[src/rtl/lpc_synthesis.sv]
// FLAC LPC synthesis datapath: rebuilds PCM samples from warmup samples,
// quantised coefficients, a shift and a residual stream using one
// multiply-accumulate per cycle.
//   x[n] = r[n] + ((sum_{j<order} c[j]*x[n-1-j]) >>> shift)
// Optional feature macro: LPC_SAT_EN (saturate instead of wrap, sticky oOverflow).
module lpc_synthesis #(
  parameter int unsigned MAX_ORDER = 12,
  parameter int unsigned SAMPLE_W  = 16,
  parameter int unsigned COEF_W    = 15,
  parameter int unsigned RES_W     = 18,
  parameter int unsigned ACC_W     = 40
) (
  input  logic                       iClock,
  input  logic                       iReset,
  input  logic                       iEnable,
  input  logic                       iStart,
  input  logic [3:0]                 iOrder,
  input  logic [4:0]                 iShift,
  input  logic                       iCoefWr,
  input  logic [3:0]                 iCoefIdx,
  input  logic signed [COEF_W-1:0]   iCoef,
  input  logic                       iValid,
  input  logic signed [RES_W-1:0]    iData,
  output logic                       oReady,
  output logic signed [SAMPLE_W-1:0] oSample,
  output logic                       oValid,
  output logic                       oOverflow
);

  localparam int unsigned PROD_W = COEF_W + SAMPLE_W;

  // Warmup samples and order-0 samples are produced on the accept edge
  // itself, so they share DONE with predicted samples.
  localparam logic [1:0] S_IDLE   = 2'd0;
  localparam logic [1:0] S_ACCEPT = 2'd1;
  localparam logic [1:0] S_MAC    = 2'd2;
  localparam logic [1:0] S_DONE   = 2'd3;

  logic [1:0]                 state_q, state_d;
  logic                       ready_d, valid_d;
  logic                       accept_c, warm_c, fin_c;
  logic [3:0]                 order_q, order_in_c;
  logic [4:0]                 shift_q;
  logic [3:0]                 warm_q;
  logic [3:0]                 j_q;
  logic signed [ACC_W-1:0]    acc_q;
  logic signed [RES_W-1:0]    res_q;
  logic signed [SAMPLE_W-1:0] hist_q [MAX_ORDER];
  logic signed [COEF_W-1:0]   coef_q [MAX_ORDER];

  logic signed [PROD_W-1:0]   prod_c;
  logic signed [ACC_W-1:0]    acc_sum_c, fin_acc_c, y_c;
  logic signed [RES_W-1:0]    fin_res_c;
  logic signed [SAMPLE_W-1:0] sat_c;
  logic                       ovf_c;

  // Orders beyond the register depth clamp to the deepest predictor.
  assign order_in_c = (iOrder > 4'(MAX_ORDER)) ? 4'(MAX_ORDER) : iOrder;

  // One MAC term per cycle and the final reconstruction adder.
  assign prod_c    = PROD_W'(coef_q[j_q]) * PROD_W'(hist_q[j_q]);
  assign acc_sum_c = acc_q + ACC_W'(prod_c);
  assign fin_acc_c = (state_q == S_MAC) ? acc_sum_c : '0;
  assign fin_res_c = (state_q == S_MAC) ? res_q : iData;
  assign y_c       = ACC_W'(fin_res_c) + (fin_acc_c >>> shift_q);

`ifdef LPC_SAT_EN
  localparam logic signed [ACC_W-1:0] SMAX =
    {{(ACC_W-SAMPLE_W+1){1'b0}}, {(SAMPLE_W-1){1'b1}}};
  localparam logic signed [ACC_W-1:0] SMIN =
    {{(ACC_W-SAMPLE_W+1){1'b1}}, {(SAMPLE_W-1){1'b0}}};

  // Clamp out-of-range results to the sample rails.
  always_comb begin
    ovf_c = (y_c > SMAX) || (y_c < SMIN);
    sat_c = SAMPLE_W'(y_c);
    if (y_c > SMAX) sat_c = {1'b0, {(SAMPLE_W-1){1'b1}}};
    if (y_c < SMIN) sat_c = {1'b1, {(SAMPLE_W-1){1'b0}}};
  end
`else
  assign ovf_c = 1'b0;
  assign sat_c = SAMPLE_W'(y_c);
`endif

  // Next-state and registered-output decode.
  always_comb begin
    state_d  = state_q;
    ready_d  = 1'b0;
    valid_d  = 1'b0;
    accept_c = 1'b0;
    warm_c   = 1'b0;
    fin_c    = 1'b0;
    if (iStart) begin
      state_d = S_ACCEPT;
    end else begin
      case (state_q)
        S_ACCEPT, S_DONE: begin
          if (iValid) begin
            accept_c = 1'b1;
            if (warm_q < order_q) begin
              warm_c  = 1'b1;
              state_d = S_DONE;
            end else if (order_q == 4'd0) begin
              fin_c   = 1'b1;
              state_d = S_DONE;
            end else begin
              state_d = S_MAC;
            end
          end else begin
            state_d = S_ACCEPT;
          end
        end
        S_MAC: begin
          if (j_q == order_q - 4'd1) begin
            fin_c   = 1'b1;
            state_d = S_DONE;
          end
        end
        default: state_d = state_q;
      endcase
    end
    ready_d = (state_d == S_ACCEPT) || (state_d == S_DONE);
    valid_d = warm_c || fin_c;
  end

  // State register and registered outputs.
  always_ff @(posedge iClock or negedge iReset) begin
    if (!iReset) begin
      state_q   <= S_IDLE;
      oReady    <= 1'b0;
      oValid    <= 1'b0;
      oSample   <= '0;
      oOverflow <= 1'b0;
    end else if (iEnable) begin
      state_q <= state_d;
      oReady  <= ready_d;
      oValid  <= valid_d;
      if (warm_c) oSample <= SAMPLE_W'(iData);
      else if (fin_c) oSample <= sat_c;
      if (iStart) oOverflow <= 1'b0;
      else if (fin_c && ovf_c) oOverflow <= 1'b1;
    end
  end

  // Subframe config, warmup count, MAC accumulator and sample history.
  always_ff @(posedge iClock or negedge iReset) begin
    if (!iReset) begin
      order_q <= '0;
      shift_q <= '0;
      warm_q  <= '0;
      j_q     <= '0;
      acc_q   <= '0;
      res_q   <= '0;
      for (int k = 0; k < MAX_ORDER; k++) hist_q[k] <= '0;
    end else if (iEnable) begin
      if (iStart) begin
        order_q <= order_in_c;
        shift_q <= iShift;
        warm_q  <= '0;
        j_q     <= '0;
      end else begin
        if (state_q == S_DONE) begin
          for (int k = MAX_ORDER - 1; k > 0; k--) hist_q[k] <= hist_q[k-1];
          hist_q[0] <= oSample;
        end
        if (accept_c) begin
          res_q <= iData;
          acc_q <= '0;
          j_q   <= '0;
          if (warm_c) warm_q <= warm_q + 4'd1;
        end else if (state_q == S_MAC) begin
          acc_q <= acc_sum_c;
          j_q   <= fin_c ? 4'd0 : j_q + 4'd1;
        end
      end
    end
  end

  // Coefficient bank; frozen while a prediction is being accumulated.
  always_ff @(posedge iClock or negedge iReset) begin
    if (!iReset) begin
      for (int k = 0; k < MAX_ORDER; k++) coef_q[k] <= '0;
    end else if (iEnable) begin
      if (iCoefWr && (state_q != S_MAC) && (iCoefIdx < 4'(MAX_ORDER)))
        coef_q[iCoefIdx] <= iCoef;
    end
  end

endmodule

[config.mk]
export PLATFORM = asap7
export DESIGN_NAME = lpc_synthesis
export DESIGN_NICKNAME = d
export VERILOG_FILES = /design/src/rtl/lpc_synthesis.sv
export SDC_FILE = /design/constraint.sdc
export NUM_CORES = 2
export LEC_CHECK = 0
export BUFFER_PORTS_ARGS = -buffer_cell BUFx2_ASAP7_75t_R
export CORE_ASPECT_RATIO = 1.75
export CORE_MARGIN = 0.75
export CORE_UTILIZATION = 35
export CORNER = BC
export DETAILED_ROUTE_END_ITERATION = 8
export REMOVE_ABC_BUFFERS = 1
export SYNTH_ARGS = -nofsm -noshare
export SYNTH_HDL_FRONTEND = slang
export SYNTH_SLANG_ARGS = --single-unit
[constraint.sdc]
# times in ps, capacitances in fF
create_clock -name iClock -period 2020 [get_ports iClock]
set_input_delay 101 -clock iClock [delete_from_list [all_inputs] [get_ports iClock]]
set_output_delay 101 -clock iClock [all_outputs]
set_load 0.5 [all_outputs]
==> summary.md <==
| Metric | Value |
|---|---|
| Vias per Instance | `7.57` |
| Routed WL | `14800 µm` |
| Hold_buf cts | `0` |
| Min-Delay Path Class | `input port to asynchronous set/reset pin` |
| Wire length per cell | `2.70 µm` |
| Area grow syn2layout | `6.03%` |
| Core region area | `0.00169 mm²` |
| Post-CTS resize count | `0` |
| Antenna viol nets, final | `0` |
| CTS tree | `built` |
| ANT cells | `0` |
| Synth unique cells | `47` |
| Die ar. | `0.00183 mm²` |
| Setup repair after global routing missed its margin | `no` |
| Worst setup EP type | `flip-flop` |
| Status | `finished, final reports clean` |
| Crit path DAT | `1500 ps` |
| Most frequent cells after synthesis | `INVx1, DFFASRHQNx1, NAND2x1` |
| Drt drc | `0` |
| Most common cell on crit path | `FAx1` |
| DRT M2 WL | `4610 µm` |
| Total grt overflow | `0` |
| Dpl hpwl | `11100 µm` |
| Max-cap violations | `0` |
| # H-tree levels | `1` |
| Setup Viol. Count Final | `0` |
| Nets | `5277` |
| Port buffer count | `67` |
| Actual slew at the worst max-slew pin | `289 ps` |
| DR pass1 iterations | `4` |
| Vias | `41600` |
| First-pass GRT wire length | `22200 µm` |
| Latest clock arrival within the worst-skew pair | `80 ps` |
| Cells after synthesis | `4680` |
| Cell accounting for the most synthesized area | `DFFASRHQNx1` |
| Setup_tns | `0 ps` |
| Die Width | `32.7 µm` |
| CP max stage cell | `FAx1` |
| Max Root-Sink Buffers | `3` |
| Worst rel slew slack | `9.57%` |
| Slew Viols, Final | `0` |
| Leading post-synthesis cells by cell area | `DFFASRHQNx1, FAx1, NAND2x1, AND2x2, AO21x1` |
| Gpl congestion | `0.589` |
| Period utilization | `71.6%` |
| Setup Buffers After CTS | `0` |
| Vias in the first global route | `38500` |
| Fin crit period | `1447 ps` |
| Die height | `56.1 µm` |
| Max incr delay on CP | `198 ps` |
| Flops & latches, synth | `464` |
| Synth Area per Inst | `0.127 µm²` |
| Clock slew at reported path FFs | `19 ps` |
| Layout Utilization | `37.4%` |
| Rows | `201` |
| Mapped Area | `596 µm²` |
| Root Buffer Master | `BUFx16f` |
| Share of the synthesized area in the top cell type | `29.5%` |
| Worst-path fanout max | `51` |
| Async SR Flop Fraction | `100%` |
| Share of cells above drive strength 1 | `28.9%` |
| Launch point of the worst reg-to-reg path | `j_q[1]` |
| GRT Total Usage | `9.54%` |
| Iteration-0 DRC count of the detailed router | `907` |
| Maximum operating frequency | `691 MHz` |
| Number of fill cells | `8317` |
| Crit start category | `flip-flop` |
| Crit Path Category | `flip-flop to flip-flop` |
| Synth Flop Type | `DFFASRHQNx1` |
| Largest net degree at the start of global routing | `123` |
| Required @ worst endpoint | `2073 ps` |
| DR WL M3 | `8780 µm` |
| Most frequent cell after synthesis | `INVx1` |
| Sink Count | `464` |
| Hold Vio Cnt, Final | `0` |
| I/O pins | `71` |
| Cts bufs inserted | `25` |
| Synth Warn # | `1` |
| Setup Skew | `15.9 ps` |
| Worst Setup SP | `j_q[1]` |
| WL M4 | `895 µm` |
| Seq/Total Area, Yosys | `29.5%` |
| Initial core utilization | `35.2%` |
## worst paths after layout
check                      slack [ps]  depth (start not counted)          end
hold reg to reg                    39                          2   hist_q[50]
hold / removal                     26                          1   coef_q[10]
min in group iClock                33                          2   order_q[1]
setup / recovery                  573                         40  oSample[12]
max in group asynchronous        1731                          4  hist_q[185]
setup reg to reg                  573                         40  oSample[12]
## cell type report
| class | instances | area (µm²) | area share, % |
|---|---|---|---|
| clock buffers | 33 | 12.1 | 1.92 |
| clock inverters | 12 | 2.96 | 0.468 |
| inverters | 642 | 28.1 | 4.45 |
| multi-input cells | 3266 | 369 | 58.4 |
| flip-flops and latches | 464 | 176 | 27.8 |
| well taps | 503 | 14.7 | 2.32 |
| tie cells | 465 | 20.3 | 3.22 |
| repair buffers | 102 | 8.63 | 1.37 |
## through the flow
| step | area [µm²] | cells | setup slack (ps) | hold WS (ps) |
|---|---|---|---|---|
| after floorplan | 593 | 4837 | 48.8 | 39.7 |
| after global placement | 616 | 5441 | 595 | 41.2 |
| after detailed placement | 616 | 5441 | 591 | 41.3 |
| after CTS | 632 | 5486 | 589 | 15.3 |
| after global routing | 632 | 5487 | 535 | 22.1 |
| final | 632 | 5487 | 573 | 26.3 |
## worst max-delay path: cells and delay by family, from the launching register on
kind                     cells  cell delay [ps]
adder cells (fa/ha/maj)      5              429
AO/OA/AOI/OAI               17              390
AND/OR/NAND/NOR             10              197
buffers and inverters        5              138
XOR/XNOR                     3              106
flip-flops                   1               74
## cells in the final DEF (no fill, tap or decap), types with 85 or more instances in the layout
cell type	count
TIEHIx1	464
OA211x2	208
NAND2x1	444
OA21x2	269
AO21x1	357
DFFASRHQNx1	464
AND3x1	90
FAx1	259
INVx1	640
AND2x2	367
XNOR2x2	119
AOI21x1	85
OR2x2	107
NOR2x1	288
OR3x1	128
## kinds of logic (layout without fill, tap and decap cells)
family,Yosys count,in the layout,synth area share (%)
AO/OA/AOI/OAI,1224,1224,23.4
flip-flops,464,464,29.5
XOR/XNOR,199,199,5.36
AND/OR/NAND/NOR,1515,1515,22.8
buffers and inverters,948,789,8.56
other,2,465,0.0147
adder cells (fa/ha/maj),328,328,10.4
## layer usage
metal	up-vias	track usage, %	share of wire, %
M3	1862	23.9	59
M6	4	0	0
M7	-	0	0.061
M4	190	1.07	6.0
M1	14900	-	-
M2	24600	18.2	31
M5	4	2.28	3.4
## sequential cells by signal, indices dropped and copies added, names as in the netlist
register,flops
oSample,16
coef_q,180
order_q,4
res_q,16
hist_q,192
acc_q,40
oValid,1
warm_q,4
state_q,2
j_q,4
shift_q,5
Power is left out: the tool's default activity adds up to more than one toggle a clock period on the data nets, which glitch-free logic cannot reach.
